[config.mk]
export PLATFORM = ihp-sg13g2
export DESIGN_NAME = ghr_ctrl_flat
export DESIGN_NICKNAME = d
export VERILOG_FILES = /design/src/rtl/ghr_pkg.sv /design/src/rtl/ghr_ctrl_if.sv /design/src/rtl/dffen.sv /design/src/rtl/ghr_ckpt_ring.sv /design/src/rtl/ghr_ctrl.sv /design/src/flat_wrapper.sv
export SDC_FILE = /design/constraint.sdc
export NUM_CORES = 1
export LEC_CHECK = 0
export BUFFER_PORTS_ARGS = -buffer_cell sg13g2_buf_4
export CAP_MARGIN = 20
export CORE_ASPECT_RATIO = 0.8
export CORE_MARGIN = 25
export CORE_UTILIZATION = 50
export DETAILED_ROUTE_END_ITERATION = 7
export HOLD_SLACK_MARGIN = 0.02
export PLACE_DENSITY_LB_ADDON = 0.3
export SETUP_SLACK_MARGIN = 0.3
export SKIP_LAST_GASP = 1
export SLEW_MARGIN = 0
export SYNTH_ARGS = -nofsm -noshare
export SYNTH_HDL_FRONTEND = slang
export SYNTH_SLANG_ARGS = --single-unit
export TNS_END_PERCENT = 5
[constraint.sdc]
create_clock -name clk -period 2.8 [get_ports clk]
set_clock_uncertainty 0.05 [all_clocks]
set_input_delay 0.56 -clock clk [delete_from_list [all_inputs] [get_ports clk]]
set_output_delay 0.56 -clock clk [all_outputs]
set_load 0.01 [all_outputs]
[src/rtl/ghr_pkg.sv]
// Shared types and helpers for the global-history-register controller.
package ghr_pkg;

    // Default history width and checkpoint depth.
    localparam int GHR_W      = 32;
    localparam int GHR_N_CKPT = 8;

    // Widest history the shift helper handles; W must not exceed this.
    localparam int GHR_MAX_W  = 64;

    // RECOVER is a one-cycle bubble after a mispredict or flush.
    typedef enum logic {
        RUN     = 1'b0,
        RECOVER = 1'b1
    } ghr_state_t;

    // Shift a new outcome into bit 0. Callers zero-extend their history to
    // GHR_MAX_W and truncate the result back to their own width.
    function automatic logic [GHR_MAX_W-1:0] ghr_shift(
        input logic [GHR_MAX_W-1:0] hist,
        input logic                 bit_in
    );
        return {hist[GHR_MAX_W-2:0], bit_in};
    endfunction

endpackage

[src/rtl/ghr_ctrl_if.sv]
// Predictor / resolve / retire / history bus of the GHR controller.
interface ghr_ctrl_if #(
    parameter int W      = ghr_pkg::GHR_W,
    parameter int N_CKPT = ghr_pkg::GHR_N_CKPT
);
    localparam int IW = $clog2(N_CKPT);

    logic          pred_valid;
    logic          pred_taken;
    logic          pred_ready;
    logic [IW-1:0] pred_id;
    logic          resolve_valid;
    logic [IW-1:0] resolve_id;
    logic          resolve_taken;
    logic          retire_valid;
    logic          retire_taken;
    logic          flush;
    logic [W-1:0]  spec_hist;
    logic [W-1:0]  arch_hist;
    logic [IW:0]   occupancy;
    logic          recovering;

    // Pipeline side: fetch, branch unit, ROB and the predictor tables.
    modport master (
        output pred_valid, pred_taken, resolve_valid, resolve_id, resolve_taken,
               retire_valid, retire_taken, flush,
        input  pred_ready, pred_id, spec_hist, arch_hist, occupancy, recovering
    );

    // Controller side.
    modport slave (
        input  pred_valid, pred_taken, resolve_valid, resolve_id, resolve_taken,
               retire_valid, retire_taken, flush,
        output pred_ready, pred_id, spec_hist, arch_hist, occupancy, recovering
    );
endinterface

[src/rtl/dffen.sv]
// Enabled register with synchronous active-high reset to zero.
module dffen #(
    parameter int WIDTH = 1
) (
    input  logic             clk,
    input  logic             reset,
    input  logic             en,
    input  logic [WIDTH-1:0] d,
    output logic [WIDTH-1:0] q
);
    // Load on enable; reset has priority.
    always_ff @(posedge clk) begin
        if (reset)
            q <= '0;
        else if (en)
            q <= d;
    end
endmodule

[src/rtl/ghr_ckpt_ring.sv]
// Checkpoint storage: one write port at the ring tail, one asynchronous read
// port so a mispredict can restore history in the same cycle it arrives.
module ghr_ckpt_ring #(
    parameter int W      = 32,
    parameter int N_CKPT = 8
) (
    input  logic                      clk,
    input  logic                      we,
    input  logic [$clog2(N_CKPT)-1:0] waddr,
    input  logic [W-1:0]              wdata,
    input  logic [$clog2(N_CKPT)-1:0] raddr,
    output logic [W-1:0]              rdata
);
    logic [W-1:0] mem [N_CKPT];

    // Contents are don't-care until written, so no reset.
    always_ff @(posedge clk) begin
        if (we)
            mem[waddr] <= wdata;
    end

    assign rdata = mem[raddr];
endmodule

[src/rtl/ghr_ctrl.sv]
// Speculative / architectural global-history controller with a ring of
// per-branch checkpoints for single-cycle mispredict recovery.
module ghr_ctrl
    import ghr_pkg::*;
#(
    parameter int W      = GHR_W,
    parameter int N_CKPT = GHR_N_CKPT
) (
    input  logic       clk,
    input  logic       reset,
    ghr_ctrl_if.slave  bus
);
    localparam int IW = $clog2(N_CKPT);
    localparam int CW = IW + 1;

    ghr_state_t    state_reg, state_next;
    logic [IW-1:0] head_reg, head_next;
    logic [IW-1:0] tail_reg, tail_next;
    logic [CW-1:0] count_reg, count_next;

    logic [W-1:0]  spec_q, spec_next, arch_q;
    logic          spec_en;
    logic [W-1:0]  ckpt_rd;
    logic [W-1:0]  spec_pred_sh, arch_ret_sh, ckpt_res_sh;
    logic [IW-1:0] res_dist;
    logic          pred_fire;

    // Ready never depends on pred_valid, so fetch sees no combinational loop.
    assign bus.pred_ready = (state_reg == RUN) && (count_reg != CW'(N_CKPT))
                          && !bus.resolve_valid && !bus.flush;
    assign pred_fire      = bus.pred_valid && bus.pred_ready;

    assign spec_pred_sh = W'(ghr_shift(GHR_MAX_W'(spec_q), bus.pred_taken));
    assign arch_ret_sh  = W'(ghr_shift(GHR_MAX_W'(arch_q), bus.retire_taken));
    assign ckpt_res_sh  = W'(ghr_shift(GHR_MAX_W'(ckpt_rd), bus.resolve_taken));

    // Distance of the mispredicted branch from the oldest entry, mod N_CKPT.
    assign res_dist = bus.resolve_id - head_reg;

    ghr_ckpt_ring #(
        .W      (W),
        .N_CKPT (N_CKPT)
    ) u_ring (
        .clk   (clk),
        .we    (pred_fire),
        .waddr (tail_reg),
        .wdata (spec_q),
        .raddr (bus.resolve_id),
        .rdata (ckpt_rd)
    );

    dffen #(.WIDTH(W)) u_spec (
        .clk   (clk),
        .reset (reset),
        .en    (spec_en),
        .d     (spec_next),
        .q     (spec_q)
    );

    dffen #(.WIDTH(W)) u_arch (
        .clk   (clk),
        .reset (reset),
        .en    (bus.retire_valid),
        .d     (arch_ret_sh),
        .q     (arch_q)
    );

    // Event priority: flush, then mispredict, then prediction; retire always applies.
    always_comb begin
        state_next = RUN;
        head_next  = head_reg + IW'(bus.retire_valid);
        tail_next  = tail_reg;
        count_next = count_reg - CW'(bus.retire_valid);
        spec_next  = spec_q;
        spec_en    = 1'b0;
        if (bus.flush) begin
            spec_next  = bus.retire_valid ? arch_ret_sh : arch_q;
            spec_en    = 1'b1;
            head_next  = '0;
            tail_next  = '0;
            count_next = '0;
            state_next = RECOVER;
        end else if (bus.resolve_valid) begin
            spec_next  = ckpt_res_sh;
            spec_en    = 1'b1;
            tail_next  = bus.resolve_id + IW'(1);
            count_next = {1'b0, res_dist} + CW'(1) - CW'(bus.retire_valid);
            state_next = RECOVER;
        end else if (pred_fire) begin
            spec_next  = spec_pred_sh;
            spec_en    = 1'b1;
            tail_next  = tail_reg + IW'(1);
            count_next = count_reg + CW'(1) - CW'(bus.retire_valid);
        end
    end

    // Ring pointers, occupancy and FSM state.
    always_ff @(posedge clk) begin
        if (reset) begin
            state_reg <= RUN;
            head_reg  <= '0;
            tail_reg  <= '0;
            count_reg <= '0;
        end else begin
            state_reg <= state_next;
            head_reg  <= head_next;
            tail_reg  <= tail_next;
            count_reg <= count_next;
        end
    end

    assign bus.pred_id    = tail_reg;
    assign bus.occupancy  = count_reg;
    assign bus.spec_hist  = spec_q;
    assign bus.arch_hist  = arch_q;
    assign bus.recovering = (state_reg == RECOVER);
endmodule

[src/flat_wrapper.sv]
// flat-port wrapper written by rule: the top's interface ports become plain ports
module ghr_ctrl_flat import ghr_pkg::*;
#(
    parameter int W      = GHR_W,
    parameter int N_CKPT = GHR_N_CKPT
)
  (clk, reset, bus_pred_valid, bus_pred_taken, bus_resolve_valid, bus_resolve_id, bus_resolve_taken, bus_retire_valid, bus_retire_taken, bus_flush, bus_pred_ready, bus_pred_id, bus_spec_hist, bus_arch_hist, bus_occupancy, bus_recovering);
  ghr_ctrl_if #(.W(W), .N_CKPT(N_CKPT)) bus_i ();
  input  logic clk;
  input  logic reset;
  input wire logic [$bits(bus_i.pred_valid)-1:0] bus_pred_valid;
  input wire logic [$bits(bus_i.pred_taken)-1:0] bus_pred_taken;
  input wire logic [$bits(bus_i.resolve_valid)-1:0] bus_resolve_valid;
  input wire logic [$bits(bus_i.resolve_id)-1:0] bus_resolve_id;
  input wire logic [$bits(bus_i.resolve_taken)-1:0] bus_resolve_taken;
  input wire logic [$bits(bus_i.retire_valid)-1:0] bus_retire_valid;
  input wire logic [$bits(bus_i.retire_taken)-1:0] bus_retire_taken;
  input wire logic [$bits(bus_i.flush)-1:0] bus_flush;
  output wire logic [$bits(bus_i.pred_ready)-1:0] bus_pred_ready;
  output wire logic [$bits(bus_i.pred_id)-1:0] bus_pred_id;
  output wire logic [$bits(bus_i.spec_hist)-1:0] bus_spec_hist;
  output wire logic [$bits(bus_i.arch_hist)-1:0] bus_arch_hist;
  output wire logic [$bits(bus_i.occupancy)-1:0] bus_occupancy;
  output wire logic [$bits(bus_i.recovering)-1:0] bus_recovering;
  assign bus_i.pred_valid = bus_pred_valid;
  assign bus_i.pred_taken = bus_pred_taken;
  assign bus_i.resolve_valid = bus_resolve_valid;
  assign bus_i.resolve_id = bus_resolve_id;
  assign bus_i.resolve_taken = bus_resolve_taken;
  assign bus_i.retire_valid = bus_retire_valid;
  assign bus_i.retire_taken = bus_retire_taken;
  assign bus_i.flush = bus_flush;
  assign bus_pred_ready = bus_i.pred_ready;
  assign bus_pred_id = bus_i.pred_id;
  assign bus_spec_hist = bus_i.spec_hist;
  assign bus_arch_hist = bus_i.arch_hist;
  assign bus_occupancy = bus_i.occupancy;
  assign bus_recovering = bus_i.recovering;
  ghr_ctrl #(.W(W), .N_CKPT(N_CKPT)) u_core (.clk(clk), .reset(reset), .bus(bus_i));
endmodule
==> impl_results.md, run 1 <==
* Status: completed
* Top flop regs: u_core.u_ring.mem (248), u_core.u_arch.q (32), u_core.u_spec.q (32)
* Hold path startpoint: u_core.u_ring.mem[0][0]$_DFFE_PP_
* Final WL at 57.86 mm
* Reg2reg setup slack at 0.73 ns
* Syn Area/Cell at 22.70 um2
* RR Endpoint: u_core.u_ring.mem[1][23]$_DFFE_PP_
* XOR/XNOR share of the synthesized area at 0.5136%
* Startpoint types: input port
* DRT iter0 DRCs at 529
* Clock Pin Slew Worst Setup and Hold Paths at 0.03 ns
* Final core utilization at 62.11%
* Worst path bufs/invs at 2
* Simple-gate share of the synthesized area at 7.608%
* Layout cell share with drive strength beyond 1 at 9.666%
* Register area share after synthesis at 55.99%
* Yosys cell types at 34
* Initial Utilization at 51.30%
* RD Place Congestion at 0.5216
* Slew of the pin with the lowest slew margin at 0.7233 ns
* Most flops, register: u_core.u_ring.mem
* First-pass GRT wire length at 86.92 mm
* H-tree depth at 3
* Crit-path max cell delay at 0.60 ns
* Die Area at 0.08294 mm2
* Fin Setup TNS at 0 ns
* Largest net degree at the start of global routing at 9
* Total CTS buffers at 50
* Pins over their fanout limit at 0
* Chip Height at 262.6 um
* Flops & latches, synth at 323
* RSZ-0062 raised after global routing: no
* CTS Buffer Depth at 3
* Mapped Area at 0.02826 mm2
* Yosys warns at 1
* Area Growth Syn to Fin at 21.07%
* Gr ovfl total at 0
* CP endpoint kind: register
* DRT Pass-1 Iters at 5
* Drt via density at 6.008
* Routed vias at 10440
* R2R Path Start: u_core.bus.occupancy[1]$_SDFF_PP0_
* CP max stage cell: nor4_2
* Max Transition Viols Final at 0
* Final #Nets at 1744
* Ant. Diodes at 0
* Most frequent cells in the layout: dfrbpq_1, tiehi, mux2_1
* Syn Inst Count at 1245
* Final ANT Viol Nets at 0
* Rel. slew slack at 71.15%
* Hold crit path type: reg2reg
* Total track usage at 9.139%
* Number of top-level pins at 85
* WP data arrival at 2.33 ns
* CP cell instances: buf_4, or2_1, nor2_2, nand2_2, nor4_2, buf_2, mux2_1
* Compound-Gate Fraction of Synth Area at 5.534%
* PortBufs at 84
* WP data required at 2.95 ns
* Tcrit/Tclk final at 78.03%
* CTS sink cnt at 323
* Post-route DRC at 0
* FP Rows at 55
* Power density cells at 329.5 mW/mm2
* Tap Cells at 0
* Vias in the first global route at 11220
* CTS resizes at 0
* Max_cap viols at 0
* Postcts setup bufs at 0
* Peak supply drop at 6100 uV
* CTS tree: built
* Routed length per instance at 33.29 um
* Crit-path max FO at 8
* Core area at 0.05509 mm2
* Mux contribution to synthesized area at 25.40%
* Worst hold path cell count at 1
* Hold endpoint: u_core.u_ring.mem[0][0]$_DFFE_PP_
* Cts hold-fix bufs at 0
* Worst-skew pair later-pin latency at 0.32 ns
* Initial antenna violation count at 0
* Fmax at 457.7 MHz
* HPWL after detailed placement at 43.93 mm
* CTS root buf: buf_8
* Fin crit period at 2.185 ns
* Leak at 1550 nW
* Crit path kind: in2reg
* Die width at 315.8 um
* Main combinational cell family by area after synthesis: multiplexers
* Final hold violation count at 0
* Kind of cell adding the most delay to the critical path: simple AND/OR/NAND/NOR gates
* # setup viols final at 0
* Cells on worst reg2reg path at 6
* Max FFs per register at 248
## cells by family after synthesis
kind of cell / count (synthesis)
flip-flops: 323
other: 1
XOR/XNOR: 10
multiplexers: 356
buffers and inverters: 159
AND/OR/NAND/NOR: 233
AO/OA/AOI/OAI: 163
## worst max path at each step
| stage | from | end | slack (ns) | cells after the start |
|---|---|---|---|---|
| after detailed placement | bus_resolve_valid | u_core.u_ring.mem[1][23]$_DFFE_PP_ | 0.34 | 7 |
| after CTS | bus_resolve_valid | u_core.u_ring.mem[1][23]$_DFFE_PP_ | 0.69 | 7 |
| after floorplan | bus_resolve_valid | u_core.u_ring.mem[0][10]$_DFFE_PP_ | 1.08 | 8 |
| after global placement | bus_resolve_valid | u_core.u_ring.mem[1][25]$_DFFE_PP_ | 0.39 | 7 |
| after global routing | bus_resolve_valid | u_core.u_ring.mem[1][27]$_DFFE_PP_ | 0.58 | 7 |
| final | bus_resolve_valid | u_core.u_ring.mem[1][23]$_DFFE_PP_ | 0.62 | 7 |
## metal layers
| layer | track usage (%) | up-vias | routed length [um] | share of wire (%) |
|---|---|---|---|---|
| Metal4 | 0.1181 | 2 | 1515 | 2.6 |
| Metal3 | 15.56 | 220 | 27030 | 47 |
| Metal5 | 0 | - | 4 | 0.0069 |
| Metal2 | 21.41 | 4861 | 29320 | 51 |
| Metal1 | - | 5359 | - | - |
## synth_stat cells, drive strengths merged
| master | number | share of area, % |
|---|---|---|
| or3 | 1 | 0.045 |
| mux2 | 320 | 21 |
| xor2 | 5 | 0.26 |
| nand3b | 15 | 0.67 |
| buf | 125 | 4.3 |
| a221oi | 14 | 0.72 |
| xnor2 | 5 | 0.26 |
| o21ai | 81 | 2.6 |
| mux4 | 36 | 4.9 |
| or2 | 17 | 0.55 |
| inv | 34 | 0.65 |
| dfrbpq | 323 | 56 |
| nand2b | 24 | 0.77 |
| nor3 | 38 | 1.2 |
| and3 | 2 | 0.090 |
| tiehi | 1 | 0.026 |
| and2 | 22 | 0.71 |
| a21oi | 65 | 2.1 |
| nand2 | 29 | 0.76 |
| a21o | 2 | 0.090 |
| nor2b | 19 | 0.61 |
| or4 | 4 | 0.21 |
| a22oi | 1 | 0.038 |
| nand4 | 7 | 0.27 |
| nand3 | 7 | 0.22 |
| nor2 | 44 | 1.2 |
| nor4 | 3 | 0.23 |
| and4 | 1 | 0.051 |
## layout make-up
class                   instances  area [um2]
inverters                      34       185.1
clock buffers                  58        2435
flip-flops and latches        323       15820
fillers                      2566       20870
multi-input cells             762       11040
repair buffers                238        2390
tie cells                     323        2344
## power by group
| part | internal, W | switching (W) |
|---|---|---|
| clock | 0.00276 | 0.00141 |
| sequential | 0.00647 | 0.0000782 |
| combinational | 0.000264 | 0.000296 |
## per-stage QoR
step                      area, um2  hold slack, ns  setup WS, ns  total power, W  std cells
after floorplan               30600          0.2485         1.075        0.006961       1567
after CTS                     34210          0.2669        0.6907         0.01127       1738
after global routing          34210          0.2723        0.5845         0.01150       1738
after detailed placement      31780          0.2595        0.3399        0.007145       1680
after global placement        31780          0.2579        0.3910        0.007133       1680
final                         34210          0.2646        0.6150         0.01127       1738
Note: power is estimated with default switching activity, not from simulation.
==> run 2, diff against run 1 <==
==> constraint.sdc (replaced) <==
create_clock -name clk -period 2.15 [get_ports clk]
set_clock_uncertainty 0.05 [all_clocks]
set_input_delay 0.43 -clock clk [delete_from_list [all_inputs] [get_ports clk]]
set_output_delay 0.43 -clock clk [all_outputs]
set_load 0.01 [all_outputs]
==> impl_results.md, run 2 (synthesis results as in run 1) <==
* Status: completed
* Rel. slew slack at 79.78% (+8.6 points)
* DRT Pass-1 Iters at 5 (unchanged)
* Dpl ws at 0.2218 ns (-0.1181 ns)
* Hold crit path type: reg2reg
* WP data arrival at 1.25 ns (-1.08 ns)
* CP max stage cell: dfrbpq_1
* Fin crit period at 1.730 ns
* Drt via density at 5.929 (-1.3%)
* Fillers at 2634 (+2.7%)
* Routed length per instance at 32.88 um (-1.2%)
* Most flops, register: u_core.u_ring.mem
* FP Rows at 55 (unchanged)
* Ant. Diodes at 0 (unchanged)
* Kind of cell adding the most delay to the critical path: simple AND/OR/NAND/NOR gates
* Fin Hold WS at 0.2640 ns (-0.0006650 ns)
* R2R Path Start: u_core.bus.occupancy[1]$_SDFF_PP0_
* Area Growth Syn to Fin at 21.47%
* WP data required at 1.67 ns (-1.28 ns)
* CTS Buffer Depth at 3 (unchanged)
* CTS sink cnt at 323 (unchanged)
* CTS root buf: buf_8
* Power density cells at 427.2 mW/mm2 (+30%)
* CP startpoint: u_core.bus.occupancy[3]$_SDFF_PP0_
* # setup viols final at 0 (unchanged)
* DRT iter0 DRCs at 462 (-13%)
* Final #Nets at 1754 (+0.57%)
* Hold path startpoint: u_core.u_ring.mem[6][11]$_DFFE_PP_
* Post-route DRC at 0 (unchanged)
* Pins over their fanout limit at 0 (unchanged)
* Tcrit/Tclk final at 80.48%
* Die Area at 0.08294 mm2 (unchanged)
* Final hold violation count at 0 (unchanged)
* Layout cell share with drive strength beyond 1 at 10.87% (+1.2 points)
* Total track usage at 9.032% (-0.11 points)
* Gr ovfl total at 0 (unchanged)
* Initial antenna violation count at 0 (unchanged)
* Slew of the pin with the lowest slew margin at 0.5071 ns (-0.2162 ns)
* CP cell instances: nor2b_1, and2_1, buf_2, nor3_1, buf_4
* Die width at 315.8 um (unchanged)
* Final core utilization at 62.32% (+0.20 points)
* CTS tree: built
* Fin Setup TNS at 0 ns (unchanged)
* Vias in the first global route at 11100 (-1.0%)
* Worst-skew pair later-pin latency at 0.33 ns (about the same)
* Crit path kind: reg2out
* Final ANT Viol Nets at 0 (unchanged)
* Tap Cells at 0 (unchanged)
* Max_cap viols at 0 (unchanged)
* CTS resizes at 0 (unchanged)
* Reg2reg setup slack at 0.49 ns (-0.24 ns)
* Setup WS post-layout at 0.4197 ns (-0.1953 ns)
* Initial Utilization at 51.30% (unchanged)
* PortBufs at 84 (unchanged)
* Peak supply drop at 18800 uV (+210%)
* Total CTS buffers at 50 (unchanged)
* Worst path bufs/invs at 2 (unchanged)
* Core area at 0.05509 mm2 (unchanged)
* Max Transition Viols Final at 0 (unchanged)
* Cells on worst reg2reg path at 7 (+1)
* Crit-path max cell delay at 0.22 ns (-0.38 ns)
* HPWL after detailed placement at 44.40 mm (+1.1%)
* Fmax at 577.9 MHz
* Cts hold-fix bufs at 0 (unchanged)
* Leak at 1526 nW (-1.5%)
* Number of top-level pins at 85 (unchanged)
* Max FFs per register at 248 (unchanged)
* Most frequent cells in the layout: dfrbpq_1, tiehi, mux2_1
* Worst hold path cell count at 1 (unchanged)
* Chip Height at 262.6 um (unchanged)
* RD Place Congestion at 0.5230 (+0.27%)
* Largest net degree at the start of global routing at 9 (unchanged)
* Crit-path max FO at 7 (-1)
* Top flop regs: u_core.u_ring.mem (248), u_core.u_arch.q (32), u_core.u_spec.q (32)
* CP endpoint kind: primary output
* First-pass GRT wire length at 85.49 mm (-1.6%)
* Clock Pin Slew Worst Setup and Hold Paths at 0.03 ns (about the same)
* H-tree depth at 3 (unchanged)
* Startpoint types: register
* Final WL at 57.47 mm (-0.68%)
* Postcts setup bufs at 0 (unchanged)
* Routed vias at 10360 (-0.75%)
* RSZ-0062 raised after global routing: no
* Worst path depth at 5 (-2)
run 2: worst paths after layout:
path / endpoint
worst max register to register: u_core.u_ring.mem[3][30]$_DFFE_PP_
worst max-delay path: bus_pred_ready
worst min-delay path: u_core.u_ring.mem[6][11]$_DFFE_PP_
worst min register to register: u_core.u_ring.mem[6][11]$_DFFE_PP_
run 2: metrics by stage:
step	area [um2]	instances	total power [W]
after floorplan	30600	1567	0.009065
after global placement	31890	1690	0.009293
after detailed placement	31890	1690	0.009308
after CTS	34320	1748	0.01467
after global routing	34330	1748	0.01497
final	34330	1748	0.01466
run 2: report_power, final:
part	switching [W]	internal [W]
combinational	0.000388	0.000347
sequential	0.0000984	0.00842
clock	0.00181	0.00360
run 2: per-layer routing:
layer	track usage [%]	vias up	part of all wire [%]	wire length, um
Metal3	15.75	184	47	27100
Metal1	-	5379	-	-
Metal2	20.58	4799	50	28970
Metal4	0.2209	2	2.4	1398
Metal5	0	-	0.0070	4
run 2: cell type report:
| type | instances | area [um2] | area share (%) |
|---|---|---|---|
| flip-flops and latches | 323 | 15820 | 46.10 |
| multi-input cells | 762 | 11040 | 32.16 |
| repair buffers | 248 | 2498 | 7.278 |
| clock buffers | 58 | 2435 | 7.093 |
| tie cells | 323 | 2344 | 6.829 |
| inverters | 34 | 185.1 | 0.5391 |
==> run 3, diff against run 2 <==
==> constraint.sdc (replaced) <==
create_clock -name clk -period 1.63 [get_ports clk]
set_clock_uncertainty 0.05 [all_clocks]
set_input_delay 0.326 -clock clk [delete_from_list [all_inputs] [get_ports clk]]
set_output_delay 0.326 -clock clk [all_outputs]
set_load 0.01 [all_outputs]
==> impl_results.md, run 3 (synthesis results as in run 1) <==
* Status: completed
* DRT iter0 DRCs at 606 (+31%)
* Max Transition Viols Final at 0 (unchanged)
* WP data arrival at 1.55 ns (+0.30 ns)
* Pins over their fanout limit at 0 (unchanged)
* CTS Buffer Depth at 3 (unchanged)
* Vias in the first global route at 11280 (+1.6%)
* Routed vias at 10540 (+1.6%)
* Tap Cells at 0 (unchanged)
* Peak supply drop at 7135 uV (-62%)
* Total track usage at 9.089% (+0.056 points)
* Worst setup endpoint: u_core.u_ring.mem[6][18]$_DFFE_PP_
* Routed length per instance at 32.24 um (-1.9%)
* Final ANT Viol Nets at 0 (unchanged)
* Startpoint types: register
* Switching pwr at 0.003051 W (+33%)
* H-tree depth at 3 (unchanged)
* Initial antenna violation count at 0 (unchanged)
* First-pass GRT wire length at 86.64 mm (+1.3%)
* Fin Setup TNS at 0 ns (unchanged)
* FP Rows at 55 (unchanged)
* CTS root buf: buf_8
* Crit-path max FO at 8 (+1)
* Rel. slew slack at 88.47% (+8.7 points)
* RD Place Congestion at 0.5280 (+0.96%)
* Initial Utilization at 51.30% (unchanged)
* Reg area at 0.01583 mm2 (about the same)
* Crit path kind: reg2reg
* Final WL at 57.64 mm (+0.30%)
* Area Growth Syn to Fin at 25.42%
* R2R Path Start: u_core.bus.occupancy[3]$_SDFF_PP0_
* Largest net degree at the start of global routing at 9 (unchanged)
* Core area at 0.05509 mm2 (unchanged)
* # setup viols final at 0 (unchanged)
* Setup WS post-layout at 0.2246 ns (-0.1951 ns)
* Drt via density at 5.892 (-0.62%)
* DRT Pass-1 Iters at 5 (unchanged)
* HPWL after detailed placement at 44.19 mm (-0.46%)
* Internal power at 0.01636 W (+32%)
* Die Area at 0.08294 mm2 (unchanged)
* Most frequent cells in the layout: tiehi, dfrbpq_1, mux2_1
* Hold crit path type: in2reg
* Power density cells at 547.7 mW/mm2 (+28%)
* Worst-skew pair later-pin latency at 0.33 ns (about the same)
* Number of top-level pins at 85 (unchanged)
* Top flop regs: u_core.u_ring.mem (248), u_core.u_arch.q (32), u_core.u_spec.q (32)
* RR Endpoint: u_core.u_ring.mem[6][18]$_DFFE_PP_
* CTS sink cnt at 323 (unchanged)
* Most flops, register: u_core.u_ring.mem
* Chip Height at 262.6 um (unchanged)
* Post-route DRC at 0 (unchanged)
* Ant. Diodes at 0 (unchanged)
* Seq pwr share at 57.9% (-0.2 points)
* Fmax at 711.5 MHz
* Final hold violation count at 0 (unchanged)
* Dpl ws at 0.005240 ns (-0.2166 ns)
* Final #Nets at 1794 (+2.3%)
* Tcrit/Tclk final at 86.22%
* Comb power frac at 5.3% (+0.3 points)
* Multi-input logic area at 0.01106 mm2 (+0.16%)
* Hold path startpoint: bus_retire_taken
* WP data required at 1.78 ns (+0.11 ns)
* CTS tree: built
* Reg2reg setup slack at 0.22 ns (-0.27 ns)
* Max_cap viols at 0 (unchanged)
* Total CTS buffers at 50 (unchanged)
* Die width at 315.8 um (unchanged)
* PortBufs at 84 (unchanged)
* Commonest non-fill, non-tap cell in the layout: tiehi
* CP endpoint kind: register
* Gr ovfl total at 0 (unchanged)
* RSZ-0062 raised after global routing: yes
* CP startpoint: u_core.bus.occupancy[3]$_SDFF_PP0_
* Fillers at 2489 (-5.5%)
* Fin crit period at 1.405 ns
* Slew of the pin with the lowest slew margin at 0.2892 ns (-0.2179 ns)
* Max FFs per register at 248 (unchanged)
* Clock share of power at 36.8% (about the same)
* Sw Ratio at 15.72% (+0.055 points)
* Clock Pin Slew Worst Setup and Hold Paths at 0.03 ns (about the same)
* Leak at 1509 nW (-1.1%)
* Layout cell share with drive strength beyond 1 at 14.04% (+3.2 points)
* Cells on worst reg2reg path at 8 (+1)
==> run 3: cell type report <==
class	count	area share (%)
Sequential cell	323	44.65
Multi-Input combinational cell	762	31.20
Timing Repair Buffer	288	10.14
Clock buffer	58	6.870
Tie cell	323	6.614
Inverter	34	0.5222
==> run 3: critical path: stages, from the launching register on <==
cell and delay [ns]:
dfrbpq_1 0.18, nor2b_2 0.15, and2_2 0.15, buf_1 0.09
nor2_2 0.06, nand4_1 0.06, buf_4 0.14, buf_2 0.19
mux2_1 0.20
==> run 3: worst min-delay path by stage <==
stage                                          to  slack (ns)  depth (start not counted)
5_1_grt             u_core.u_arch.q[0]$_SDFF_PP0_        0.13                          3
6_report            u_core.u_arch.q[0]$_SDFF_PP0_        0.17                          3
3_5_place_dp   u_core.u_ring.mem[0][26]$_DFFE_PP_        0.26                          1
3_3_place_gp   u_core.u_ring.mem[0][13]$_DFFE_PP_        0.26                          1
2_1_floorplan  u_core.u_ring.mem[1][10]$_DFFE_PP_        0.25                          1
4_1_cts             u_core.u_arch.q[0]$_SDFF_PP0_        0.14                          3
==> run 3: what timing repair did <==
| item | in CTS | in global routing |
|---|---|---|
| setup buffers | 7 | 8 |
| pin swaps | 7 | 4 |
| resized for setup | 13 | 12 |
| endpoints found under the setup margin | 193 | 260 |
| hold buffers | 0 | 0 |
| cloned | 0 | 0 |
==> run 3: power by group through the flow <==
| stage | Clock, W | Combinational (W) | Sequential [W] |
|---|---|---|---|
| after floorplan | 0 | 0.000691 | 0.0113 |
| after global placement | 0 | 0.000976 | 0.0113 |
| after detailed placement | 0 | 0.000992 | 0.0113 |
| after CTS | 0.00716 | 0.00101 | 0.0112 |
| after global routing | 0.00745 | 0.00112 | 0.0113 |
| final | 0.00715 | 0.00103 | 0.0112 |
==> run 3: layer usage <==
| metal | GRT usage (%) | up-vias | wire (um) |
|---|---|---|---|
| Metal5 | 0 | - | 8 |
| Metal4 | 0.1284 | 4 | 1418 |
| Metal3 | 15.43 | 204 | 26990 |
| Metal2 | 21.33 | 4869 | 29220 |
| Metal1 | - | 5458 | - |
==> run 3: through the flow <==
step / instance area (um2) / hold WS, ns / cells / util [%] / power, W
after detailed placement: 32700 / 0.2591 / 1715 / 59.37 / 0.01231
after global routing: 35440 / 0.1338 / 1788 / 64.34 / 0.01982
final: 35440 / 0.1741 / 1788 / 64.34 / 0.01941
after global placement: 32700 / 0.2581 / 1715 / 59.37 / 0.01229
after floorplan: 30600 / 0.2485 / 1567 / - / 0.01196
after CTS: 35290 / 0.1353 / 1780 / 64.06 / 0.01941
